[src/rtl/uart_rx_oversample.sv]
// uart_rx_oversample
// Stand-alone UART receiver. The serial line is synchronized, sampled three
// times around the middle of every bit (offsets h-1, h, h+1 with h = P/2) and
// majority-voted. Optional even/odd parity and the stop bit are checked. A good
// frame updates p_data with a one-cycle data_valid strobe. A bad frame raises a
// one-cycle parity_error or stop_error strobe and leaves p_data untouched.
module uart_rx_oversample #(
  parameter int DWIDTH   = 8,
  parameter int PWIDTH   = 6,
  parameter int PRESCALE = 8
) (
  input  logic              clk_rx,
  input  logic              rst,
  input  logic              rx_in,
  input  logic              parity_en,
  input  logic              parity_type,
  input  logic [PWIDTH-1:0] prescale,
  output logic [DWIDTH-1:0] p_data,
  output logic              data_valid,
  output logic              parity_error,
  output logic              stop_error
);

  localparam int                BW       = (DWIDTH > 1) ? $clog2(DWIDTH) : 1;
  localparam logic [PWIDTH-1:0] P_MIN    = PWIDTH'(4);
  localparam logic [PWIDTH-1:0] P_RST    = (PRESCALE < 4) ? P_MIN : PWIDTH'(PRESCALE);
  localparam logic [BW-1:0]     LAST_BIT = BW'(DWIDTH - 1);

  typedef enum logic [2:0] {
    ST_IDLE,
    ST_START,
    ST_DATA,
    ST_PARITY,
    ST_STOP
  } state_t;

  state_t state_q, state_d;

  // Synchronized line
  logic rx_meta;
  logic rx_s;

  // Frame configuration, frozen at the start edge
  logic [PWIDTH-1:0] p_q;
  logic              par_en_q;
  logic              par_type_q;

  // Bit timing and sampling
  logic [PWIDTH-1:0] cnt_q, cnt_d;
  logic [PWIDTH-1:0] half;
  logic [PWIDTH-1:0] p_in_eff;
  logic [BW-1:0]     bit_q;
  logic [1:0]        samp_q;
  logic              at_s0, at_s1, at_dec, at_end;
  logic              maj;

  // Received data and parity result
  logic [DWIDTH-1:0] shreg_q;
  logic              par_err_q;

  // FSM control strobes
  logic start_frame;
  logic shift_en;
  logic bit_inc;
  logic par_chk;
  logic stop_dec;

  // Two-flop synchronizer; both flops reset to the idle-high line level so
  // reset can never be mistaken for a start edge.
  always_ff @(posedge clk_rx) begin
    // NOTE: clocked blocks use non-blocking assignments only, so rx_s takes the
    // pre-edge value of rx_meta and the two flops really form a two-stage chain.
    if (rst) begin
      rx_meta <= 1'b1;
      rx_s    <= 1'b1;
    end else begin
      rx_meta <= rx_in;
      rx_s    <= rx_meta;
    end
  end

  // Position decode within the current bit and the 3-sample majority vote.
  assign p_in_eff = (prescale < P_MIN) ? P_MIN : prescale;
  assign half     = p_q >> 1;
  assign at_s0    = (cnt_q == (half - PWIDTH'(1)));
  assign at_s1    = (cnt_q == half);
  assign at_dec   = (cnt_q == (half + PWIDTH'(1)));
  assign at_end   = (cnt_q == (p_q - PWIDTH'(1)));
  assign maj      = (samp_q[0] & samp_q[1]) | (samp_q[0] & rx_s) | (samp_q[1] & rx_s);

  // FSM state register.
  always_ff @(posedge clk_rx) begin
    if (rst) begin
      state_q <= ST_IDLE;
    end else begin
      state_q <= state_d;
    end
  end

  // FSM next-state and control strobes.
  always_comb begin
    // NOTE: every signal written here gets a default first; a path that skips
    // an assignment would otherwise infer a latch.
    state_d     = state_q;
    start_frame = 1'b0;
    shift_en    = 1'b0;
    bit_inc     = 1'b0;
    par_chk     = 1'b0;
    stop_dec    = 1'b0;
    unique case (state_q)
      ST_IDLE: begin
        if (!rx_s) begin
          start_frame = 1'b1;
          state_d     = ST_START;
        end
      end
      ST_START: begin
        // A start bit that votes high was only a glitch.
        if (at_dec && maj) begin
          state_d = ST_IDLE;
        end else if (at_end) begin
          state_d = ST_DATA;
        end
      end
      ST_DATA: begin
        shift_en = at_dec;
        bit_inc  = at_end;
        if (at_end && (bit_q == LAST_BIT)) begin
          state_d = par_en_q ? ST_PARITY : ST_STOP;
        end
      end
      ST_PARITY: begin
        par_chk = at_dec;
        if (at_end) begin
          state_d = ST_STOP;
        end
      end
      ST_STOP: begin
        // Leave at the decision point so an immediate next start is caught.
        if (at_dec) begin
          stop_dec = 1'b1;
          state_d  = ST_IDLE;
        end
      end
      default: begin
        state_d = ST_IDLE;
      end
    endcase
  end

  // Edge counter: the IDLE cycle that sees the start edge is offset 0 of the
  // start bit, so the counter leaves IDLE already at 1.
  always_comb begin
    cnt_d = cnt_q + PWIDTH'(1);
    if (state_q == ST_IDLE) begin
      cnt_d = start_frame ? PWIDTH'(1) : '0;
    end else if ((state_d == ST_IDLE) || at_end) begin
      cnt_d = '0;
    end
  end

  // Frame datapath: configuration latch, counters, samples, shift register
  // and stored parity result.
  always_ff @(posedge clk_rx) begin
    // NOTE: the datapath registers are reset as well, so no frame state can
    // leak across a reset that lands mid-frame.
    if (rst) begin
      p_q        <= P_RST;
      par_en_q   <= 1'b0;
      par_type_q <= 1'b0;
      cnt_q      <= '0;
      bit_q      <= '0;
      samp_q     <= 2'b11;
      shreg_q    <= '0;
      par_err_q  <= 1'b0;
    end else begin
      cnt_q <= cnt_d;
      if (start_frame) begin
        p_q        <= p_in_eff;
        par_en_q   <= parity_en;
        par_type_q <= parity_type;
        bit_q      <= '0;
        par_err_q  <= 1'b0;
      end
      if (state_q != ST_IDLE) begin
        if (at_s0) samp_q[0] <= rx_s;
        if (at_s1) samp_q[1] <= rx_s;
      end
      if (bit_inc) begin
        bit_q <= bit_q + BW'(1);
      end
      if (shift_en) begin
        shreg_q <= {maj, shreg_q[DWIDTH-1:1]};
      end
      if (par_chk) begin
        par_err_q <= maj ^ (^shreg_q) ^ par_type_q;
      end
    end
  end

  // Frame outcome, registered: strobes last one cycle, p_data only moves on a
  // good frame and parity failure wins over stop failure.
  always_ff @(posedge clk_rx) begin
    if (rst) begin
      p_data       <= '0;
      data_valid   <= 1'b0;
      parity_error <= 1'b0;
      stop_error   <= 1'b0;
    end else begin
      data_valid   <= 1'b0;
      parity_error <= 1'b0;
      stop_error   <= 1'b0;
      if (stop_dec) begin
        if (par_err_q) begin
          parity_error <= 1'b1;
        end else if (!maj) begin
          stop_error <= 1'b1;
        end else begin
          p_data     <= shreg_q;
          data_valid <= 1'b1;
        end
      end
    end
  end

endmodule

[config.mk]
export PLATFORM = ihp-sg13g2
export DESIGN_NAME = uart_rx_oversample
export DESIGN_NICKNAME = d
export VERILOG_FILES = /design/src/rtl/uart_rx_oversample.sv
export SDC_FILE = /design/constraint.sdc
export NUM_CORES = 1
export LEC_CHECK = 0
export BUFFER_PORTS_ARGS = -buffer_cell sg13g2_buf_4
export CAP_MARGIN = 40
export CELL_PAD_IN_SITES_DETAIL_PLACEMENT = 0
export CELL_PAD_IN_SITES_GLOBAL_PLACEMENT = 1
export CORE_ASPECT_RATIO = 0.5
export CORE_MARGIN = 22
export CORE_UTILIZATION = 44
export DETAILED_ROUTE_END_ITERATION = 7
export PLACE_DENSITY = 0.83
export SLEW_MARGIN = 10
export SYNTH_ARGS = -nofsm -noshare
export SYNTH_HDL_FRONTEND = slang
export SYNTH_SLANG_ARGS = --single-unit
[constraint.sdc]
create_clock -name clk_rx -period 1.7 [get_ports clk_rx]
set_clock_uncertainty 0.1 [all_clocks]
set_input_delay 0.17 -clock clk_rx [delete_from_list [all_inputs] [get_ports clk_rx]]
set_output_delay 0.17 -clock clk_rx [all_outputs]
set_load 0.02 [all_outputs]
==> flow_summary.yaml, run 1 <==
sta:
  post_layout_minimum_cycle_time_ps: 1763
  fin_crit_sh_pct: 103.7
  drv_slew: 0
  final_critical_path_setup_slack_ps: -62.75
  fmaxAchievable_mhz: 567.3
  max_slew_margin_pct: 85.71
  drv_fanout: 0
  rsz_0062_raised_after_global_routing: "yes"
  timing_hold_violations_final: 0
  timing_worst_slew_pin_value_ps: 358.4
  hold-worst-slack_ps: 55.99
  final-setup-viol-count: 14
route:
  avgViaCountPerCell: 5.594
  final_wirelength_um: 8812
  average_detailed_routed_wire_length_per_instance_um: 21.55
  ant_nets: 0
  drc: 0
  detailedRoute.firstIterationViolations: 112
  drtPass1Iterations: 4
  via_count: 2288
setup_path:
  worst_ep_arrival_time_ps: 1690
  crit_type: "reg -> reg"
  start_kind: "flip-flop"
  required_ps: 1620
  endpoint_type_of_the_worst_setup_path: "flip-flop"
  worst_path_max_delay_cell: "sg13g2_dfrbpq_2"
  critPathMaxFanout: 6
  crit_path_cell_chain: "buf_2 > xor2_1 > mux2_1 > a21oi_2 > or4_1 > a221oi_1 > a221oi_1 > buf_2 > nor4_1"
  cpPeakStageDelay_ps: 220
floorplan:
  io-pin-count: 22
  floorplan.die.width_um: 192.1
  coreArea_mm2: 0.01062
  placement_rows: 19
  die_h_um: 118.0
  num_tap_cells: 0
  initial_core_util_pct: 45.42
  dieArea_mm2: 0.02267
placement:
  dp_wirelength_um: 6429
  place.detailed.instances: 384
  place.port_buffers: 21
  place_congestion: 0.4788
clock_tree:
  cts.clk_slew.worst_paths_ps: 30
  clk_latency_ps: 170
  clock_tree.buffer_depth: 2
  cts_tree: "built"
  ctsHtreeMaxLevel: 3
  cts-buffers-inserted: 9
  clock-root-buffer: "sg13g2_buf_8"
  tritoncts_num_sinks: 44
power:
  power_leakage_uw: 0.3140
  irDropWorstVdd_mv: 5.551
  pwr_dens_mw_per_mm2: 358.7
  totalPowerFinal_uw: 2195
outcome:
  violations: "setup timing"
  run_status: "finished with violations"
final_layout:
  mostFrequentLayoutCell: "sg13g2_tiehi"
  design.final.nets: 418
  fin_cells: 409
  most-common-layout-cells: "sg13g2_tiehi, sg13g2_dfrbpq_1, sg13g2_buf_1"
  area.growth.synth_to_final_pct: 26.90
  share_of_post_route_cells_with_drive_strength_above_1_pct: 15.16
  antenna_cells: 0
  filler_cell_count: 578
logic_synthesis:
  synth_cell_type_count: 31
  synth_seq_area_share_pct: 44.70
  netlist.top_cell.by_area: "sg13g2_dfrbpq_1"
  netlist_area_mm2: 0.004823
  synth_warnings: 1
  synth-seq-cells: 44
  synth_largest_type_area_fraction_pct: 44.70
  syn-instance-count: 295
  postSynthAreaPerCell_um2: 16.35
  yosys-top-cells-area: "sg13g2_dfrbpq_1, sg13g2_mux2_1, sg13g2_xnor2_1"
min_path:
  holdCritPathClass: "in -> reg"
global_routing:
  pin_count_of_the_biggest_net_entering_global_routing: 9
  grt_util_all_layers_pct: 5.380
  grt_pass1_wl_um: 14050
  grt_antenna_before_repair: 0
  first_global_vias: 2292
  global_route_overflow: 0
flow_run:
  drv.max_cap_violation_count: 0
==> critical path: cells and delay by family, from the launching register on <==
family	cells	cell delay, ps
AO/OA/AOI/OAI	3	390
multiplexers	1	150
XOR/XNOR	1	170
buffers and inverters	2	230
flip-flops	1	220
AND/OR/NAND/NOR	2	360
==> metrics by stage <==
step                      setup WS, ps  area, um^2  setup TNS (ps)  utilization (%)
after CTS                       -8.373        5960          -32.03            56.13
after floorplan                  59.67        5135               0                -
final                           -62.75        6120          -393.3            57.64
after global routing            -136.4        6120           -1984            57.64
after detailed placement        -81.35        5623          -644.0            52.96
after global placement           8.738        5623               0            52.96
==> registers in the layout, indices dropped and copies added (netlist names) <==
| register | count |
|---|---|
| samp_q | 2 |
| par_type_q | 1 |
| par_en_q | 1 |
| stop_error | 1 |
| data_valid | 1 |
| rx_s | 1 |
| bit_q | 3 |
| parity_error | 1 |
| shreg_q | 8 |
| par_err_q | 1 |
| rx_meta | 1 |
| p_data | 8 |
| state_q | 3 |
| cnt_q | 6 |
| p_q | 6 |
==> path summary, 6_finish.rpt <==
path                               from        end  slack [ps]  cells past startpoint
worst max-delay path             p_q[3]   cnt_q[4]         -60                      9
worst min-delay path                rst  p_data[3]          60                      2
worst max register to register   p_q[3]   cnt_q[4]         -60                      9
worst min register to register  rx_meta       rx_s         190                      1
==> synthesized netlist by cell type, drive strengths merged <==
cell type and n:
and2 3, nor4 14, xnor2 18, nor2 22, nor2b 22, and4 3, or4 6, inv 12
dfrbpq 44, or2 8, nand2b 10, a22oi 2, nand4 4, nand2 21, buf 18, o21ai 9
tiehi 1, and3 2, a221oi 3, xor2 8, a21oi 17, nand3 9, mux2 23, nand3b 2
nor3 12, or3 2
==> report_power, final <==
group | switching, uW | internal (uW)
registers | 7.37 | 1400
logic | 67.5 | 54.2
clock network | 269 | 396
==> cells by family (layout without fill, tap and decap cells) <==
kind of cell | Yosys count | count (layout) | share of synthesized area [%]
mux | 23 | 23 | 8.653
compound gates | 31 | 31 | 6.244
xor+xnor | 26 | 26 | 7.826
simple gates | 140 | 140 | 27.24
buf+inv | 30 | 101 | 5.192
other cells | 1 | 44 | 0.1505
flops | 44 | 44 | 44.70
==> cell type report <==
cell class	count	area (um^2)	share of cell area, %
Multi-Input combinational cell	220	2495	40.76
Sequential cell	44	2161	35.31
Timing Repair Buffer	76	845.5	13.82
Tie cell	44	319.3	5.218
Clock buffer	9	212.3	3.469
Inverter	12	65.32	1.067
Clock inverter	4	21.77	0.3558
==> per-layer routing <==
metal / up-vias / part of all wire [%] / routed length [um] / track usage [%]
Metal1: 1232 / - / - / -
Metal2: 987 / 57 / 5006 / 14.46
Metal3: 67 / 39 / 3464 / 7.855
Metal4: 2 / 3.8 / 335 / 0
Metal5: - / 0.057 / 5 / 0
==> repair_timing <==
action                                 in CTS  in global routing
setup buffers                               5                  7
endpoints found under the hold margin       0                  0
setup endpoints to repair                  18                 30
pin swaps                                  11                  6
hold buffers                                0                  0
gates resized for setup                    12                 17
Power figures use the tool's default switching activity.
==> inputs of run 2 (changes only) <==
CORE_UTILIZATION = 52   (was 44)
PLACE_DENSITY = 0.92   (was 0.83)
clock period = 2.1 ns   (was 1.7 ns; I/O delays follow)
==> flow_summary.yaml, run 2 (synthesis gave the netlist of run 1 again) <==
setup_path:
  worst-path-buf-inv: 3
  cpPeakStageDelay_ps: 240
  start_kind: "flip-flop"
  required_ps: 2080
  worst_path_max_delay_cell: "sg13g2_dfrbpq_1"
  critical_path.top_delay_family: "simple AND/OR/NAND/NOR gates"
  endpoint_type_of_the_worst_setup_path: "flip-flop"
  worst_ep_arrival_time_ps: 1920
  crit_path_cell_chain: "buf_1 > buf_2 > nor2b_1 > mux2_1 > a21oi_1 > or4_1 > a221oi_1 > a221oi_1 > buf_2 > nor4_1"
  crit_type: "reg -> reg"
  critPathMaxFanout: 7
sta:
  drv_fanout: 0
  fmaxAchievable_mhz: 517.8
  timing_hold_violations_final: 0
  final-setup-viol-count: 0
  rsz_0062_raised_after_global_routing: "no"
  post_layout_minimum_cycle_time_ps: 1931
  max_slew_margin_pct: 85.76
  final_critical_path_setup_slack_ps: 168.8
  fin_crit_sh_pct: 91.96
  setup_tns_ps: 0
  drv_slew: 0
  hold-worst-slack_ps: 28.24
  timing_worst_slew_pin_value_ps: 357.0
route:
  ant_nets: 0
  average_detailed_routed_wire_length_per_instance_um: 20.64
  detailedRoute.firstIterationViolations: 117
  drtPass1Iterations: 4
  via_count: 2105
  drc: 0
  final_wirelength_um: 7677
  avgViaCountPerCell: 5.659
floorplan:
  die_h_um: 112.1
  initial_core_util_pct: 55.25
  floorplan.die.width_um: 180.2
  placement_rows: 17
  io-pin-count: 22
  num_tap_cells: 0
  coreArea_mm2: 0.008729
  dieArea_mm2: 0.02020
placement:
  place.port_buffers: 21
  detailedPlace.worstSlack_ps: 129.3
  place_congestion: 0.4780
  dp_wirelength_um: 5877
global_routing:
  grt_antenna_before_repair: 0
  pin_count_of_the_biggest_net_entering_global_routing: 9
  global_route_overflow: 0
  first_global_vias: 2148
  grt_pass1_wl_um: 12860
  grt_util_all_layers_pct: 5.463
clock_tree:
  clk_latency_ps: 230
  clock-root-buffer: "sg13g2_buf_4"
  tritoncts_num_sinks: 44
  clock_tree.buffer_depth: 2
  cts.repair.resized: 0
  cts-buffers-inserted: 9
  cts_hold_repair.buffers: 0
  ctsHtreeMaxLevel: 3
  cts.clk_slew.worst_paths_ps: 50
  cts_tree: "built"
flow_run:
  drv.max_cap_violation_count: 0
final_layout:
  most-common-layout-cells: "sg13g2_dfrbpq_1, sg13g2_tiehi, sg13g2_buf_4"
  antenna_cells: 0
  filler_cell_count: 449
  share_of_post_route_cells_with_drive_strength_above_1_pct: 9.409
  top_regs: "p_data (8), shreg_q (8)"
  area.growth.synth_to_final_pct: 14.94
  design.final.nets: 381
outcome:
  run_status: "completed"
power:
  pwr_dens_mw_per_mm2: 282.8
  combPwrFrac_pct: 5.0
  irDropWorstVdd_mv: 3.210
  clockPowerShare_pct: 22.5
  power_leakage_uw: 0.2231
  power_frac_seq_pct: 72.5
  p_int_uw: 1324
  netSwitchingFraction_pct: 15.53
  p_sw_uw: 243.4
min_path:
  holdCritPathClass: "in -> reg"
run 2: cell types whose count changed in the layout (fill, tap and decap cells not counted), moves of 5 or more:
| cell | previous run | this run |
|---|---|---|
| sg13g2_buf_8 | 14 | 0 |
| sg13g2_buf_2 | 8 | 3 |
| sg13g2_nor4_2 | 6 | 1 |
| sg13g2_buf_1 | 40 | 15 |
| sg13g2_nor4_1 | 8 | 13 |
| sg13g2_buf_4 | 22 | 30 |
run 2: power groups by stage:
stage / logic, uW / clock network (uW) / registers [uW]
2_1_floorplan: 57.1 / 0 / 1150
3_3_place_gp: 73.6 / 0 / 1150
3_5_place_dp: 75.2 / 0 / 1150
4_1_cts: 75.7 / 364 / 1140
5_1_grt: 88.1 / 393 / 1140
6_report: 77.8 / 353 / 1140
run 2: final cells by class:
type,instances,area [um^2],area share (%)
clock buffers,9,130.6,2.357
clock inverters,4,21.77,0.3928
inverters,12,65.32,1.178
multi-input cells,220,2410,43.47
flip-flops and latches,44,2156,38.89
tie cells,44,319.3,5.761
repair buffers,39,440.9,7.954
run 2: metal layers:
metal   GRT usage, %  vias up  wire length, um  share of wire [%]
Metal5             0        -                1              0.013
Metal1             -     1154                -                  -
Metal4             0        2              100                1.3
Metal3         8.198       34             3185                 41
Metal2         14.55      915             4389                 57
run 2: final timing paths:
| kind | end | from | cells past startpoint | slack, ps |
|---|---|---|---|---|
| max reg2reg | cnt_q[2] | p_q[2] | 10 | 170 |
| max | cnt_q[2] | p_q[2] | 10 | 170 |
| min reg2reg | rx_s | rx_meta | 1 | 190 |
| min | state_q[2] | rst | 2 | 30 |
run 2: worst register-to-register path: stages, from the launching register on:
cell,delay [ps]
sg13g2_dfrbpq_1,240
sg13g2_buf_1,170
sg13g2_buf_2,130
sg13g2_nor2b_1,120
sg13g2_mux2_1,130
sg13g2_a21oi_1,110
sg13g2_or4_1,220
sg13g2_a221oi_1,180
sg13g2_a221oi_1,120
sg13g2_buf_2,130
sg13g2_nor4_1,140
run 2: what timing repair did:
action | in CTS | in global routing
endpoints found under the setup margin | 0 | 5
setup buffers | 0 | 1
hold endpoints to repair | 0 | 0
run 2: stage by stage:
step | power (uW) | cell area, um^2 | utilization [%] | instances
finish | 1568 | 5543 | 63.50 | 372
global route | 1617 | 5543 | 63.50 | 372
floorplan | 1204 | 5135 | - | 338
detailed placement | 1226 | 5382 | 61.65 | 358
CTS | 1576 | 5534 | 63.40 | 371
global placement | 1224 | 5382 | 61.65 | 358
==> inputs of run 3 (changes only) <==
ABC_CLOCK_PERIOD_IN_PS = 2100   (was unset)
HOLD_SLACK_MARGIN = 0.06   (was unset)
REMOVE_ABC_BUFFERS = 1   (was unset)
==> flow_summary.yaml, run 3 (synthesis gave the netlist of run 1 again) <==
sta:
  final-setup-viol-count: 0
  rsz_0062_raised_after_global_routing: "no"
  timing_hold_violations_final: 0
  max_slew_margin_pct: 87.13
  final_critical_path_setup_slack_ps: 192.8
  drv_fanout: 0
  fmaxAchievable_mhz: 524.3
  setup_tns_ps: 0
  fin_crit_sh_pct: 90.82
  drv_slew: 0
  hold-worst-slack_ps: 153.6
  post_layout_minimum_cycle_time_ps: 1907
  timing_worst_slew_pin_value_ps: 322.6
route:
  ant_nets: 0
  metal4_length_um: 277
  drtPass1Iterations: 4
  avgViaCountPerCell: 5.627
  wl_metal2_um: 4319
  via_count: 2144
  detailedRoute.firstIterationViolations: 75
  final_wirelength_um: 7774
  dr_wl_metal3_um: 3159
  drc: 0
  average_detailed_routed_wire_length_per_instance_um: 20.40
setup_path:
  critical_path.top_delay_family: "buffers and inverters"
  worst_ep_arrival_time_ps: 1910
  crit_type: "reg -> reg"
  worst-path-buf-inv: 4
  cpPeakStageDelay_ps: 260
  required_ps: 2110
  crit_path_cell_chain: "buf_1 > buf_1 > inv_1 > nor2_1 > a22oi_1 > or4_1 > nand3b_1 > buf_1 > mux2_1 > nor2b_1"
  worst_path_max_delay_cell: "sg13g2_or4_1"
  endpoint_type_of_the_worst_setup_path: "flip-flop"
  r2r_cells: 10
  cp.depth: 10
  start_kind: "flip-flop"
  critPathMaxFanout: 8
  critical_path.most_common_cell: "sg13g2_buf_1"
clock_tree:
  cts_tree: "built"
  clock_tree.buffer_depth: 2
  tritoncts_num_sinks: 44
  ctsHtreeMaxLevel: 3
  clock-root-buffer: "sg13g2_buf_4"
  clk_latency_ps: 230
  cts.clk_slew.worst_paths_ps: 50
  cts-buffers-inserted: 9
floorplan:
  coreArea_mm2: 0.008729
  die_h_um: 112.1
  dieArea_mm2: 0.02020
  io-pin-count: 22
  placement_rows: 17
  floorplan.die.width_um: 180.2
  num_tap_cells: 0
  initial_core_util_pct: 55.25
placement:
  place_congestion: 0.4711
  dp_wirelength_um: 5852
  detailedPlace.worstSlack_ps: 140.0
  place.port_buffers: 21
  dpl-instance-area_mm2: 0.005387
global_routing:
  grt_antenna_before_repair: 0
  pin_count_of_the_biggest_net_entering_global_routing: 9
  global_route_overflow: 0
  grt_pass1_wl_um: 13000
  first_global_vias: 2225
  grt_util_all_layers_pct: 5.537
final_layout:
  multi_input_area_mm2: 0.002410
  final_cell_area_mm2: 0.005679
  area.growth.synth_to_final_pct: 17.76
  design.final.nets: 390
  share_of_post_route_cells_with_drive_strength_above_1_pct: 8.924
  most-common-layout-cells: "sg13g2_dfrbpq_1, sg13g2_tiehi, sg13g2_buf_4"
  regArea_mm2: 0.002156
  filler_cell_count: 453
  antenna_cells: 0
  top_regs: "p_data (8), shreg_q (8)"
  final_util_pct: 65.06
power:
  combPwrFrac_pct: 5.6
  power_frac_seq_pct: 72.1
  clockPowerShare_pct: 22.3
  p_sw_uw: 243.2
  irDropWorstVdd_mv: 4.898
  netSwitchingFraction_pct: 15.44
  p_int_uw: 1332
  power_leakage_uw: 0.2157
  pwr_dens_mw_per_mm2: 277.4
flow_run:
  drv.max_cap_violation_count: 0
min_path:
  holdCritPathClass: "in -> reg"
  min_path_cells: 4
outcome:
  run_status: "completed"
run 3: changes by cell type in the layout (fill, tap and decap cells not counted):
cell                  change
sg13g2_dlygate4sd3_1      +8
sg13g2_buf_1              +2
sg13g2_buf_2              -1
run 3: power groups by stage:
stage | combinational [uW] | clock (uW) | sequential, uW
2_1_floorplan | 42.8 | 0 | 1150
3_3_place_gp | 73.4 | 0 | 1150
3_5_place_dp | 75.4 | 0 | 1150
4_1_cts | 85.5 | 363 | 1140
5_1_grt | 98.1 | 389 | 1140
6_report | 88.2 | 351 | 1140
run 3: worst paths after layout:
check / startpoint / slack (ps) / endpoint
setup / recovery: p_q[1] / 190 / p_data[2]
hold / removal: prescale[2] / 150 / p_q[2]
setup reg to reg: p_q[1] / 190 / p_data[2]
hold reg to reg: rx_meta / 200 / rx_s
run 3: cell type report:
cell class / count / share of cell area [%]
Clock inverter: 4 / 0.3834
Tie cell: 44 / 5.623
Clock buffer: 9 / 2.300
Timing Repair Buffer: 48 / 10.16
Sequential cell: 44 / 37.96
Inverter: 12 / 1.150
Multi-Input combinational cell: 220 / 42.43
run 3: worst reg2reg max path, stage by stage (launching register included):
cell	delay (ps)
sg13g2_dfrbpq_1	240
sg13g2_buf_1	140
sg13g2_buf_1	170
sg13g2_inv_1	70
sg13g2_nor2_1	90
sg13g2_a22oi_1	70
sg13g2_or4_1	260
sg13g2_nand3b_1	130
sg13g2_buf_1	220
sg13g2_mux2_1	180
sg13g2_nor2b_1	90
run 3: per-stage QoR:
stage | std cells | power (uW)
finish | 381 | 1575
global route | 381 | 1622
CTS | 380 | 1585
detailed placement | 359 | 1226
global placement | 359 | 1224
floorplan | 320 | 1194
run 3: what timing repair did:
action	4_1_cts	5_1_grt
hold buffers	8	0
hold endpoints to repair	11	0
endpoints found under the setup margin	0	6
setup buffers	0	1
gates resized for setup	0	0
run 3: layer usage:
metal / track usage, % / vias to the layer above / share of wire [%]
Metal1: - / 1179 / -
Metal2: 15.24 / 919 / 56
Metal3: 7.945 / 44 / 41
Metal4: 0 / 2 / 3.6
Metal5: 0 / - / 0.22
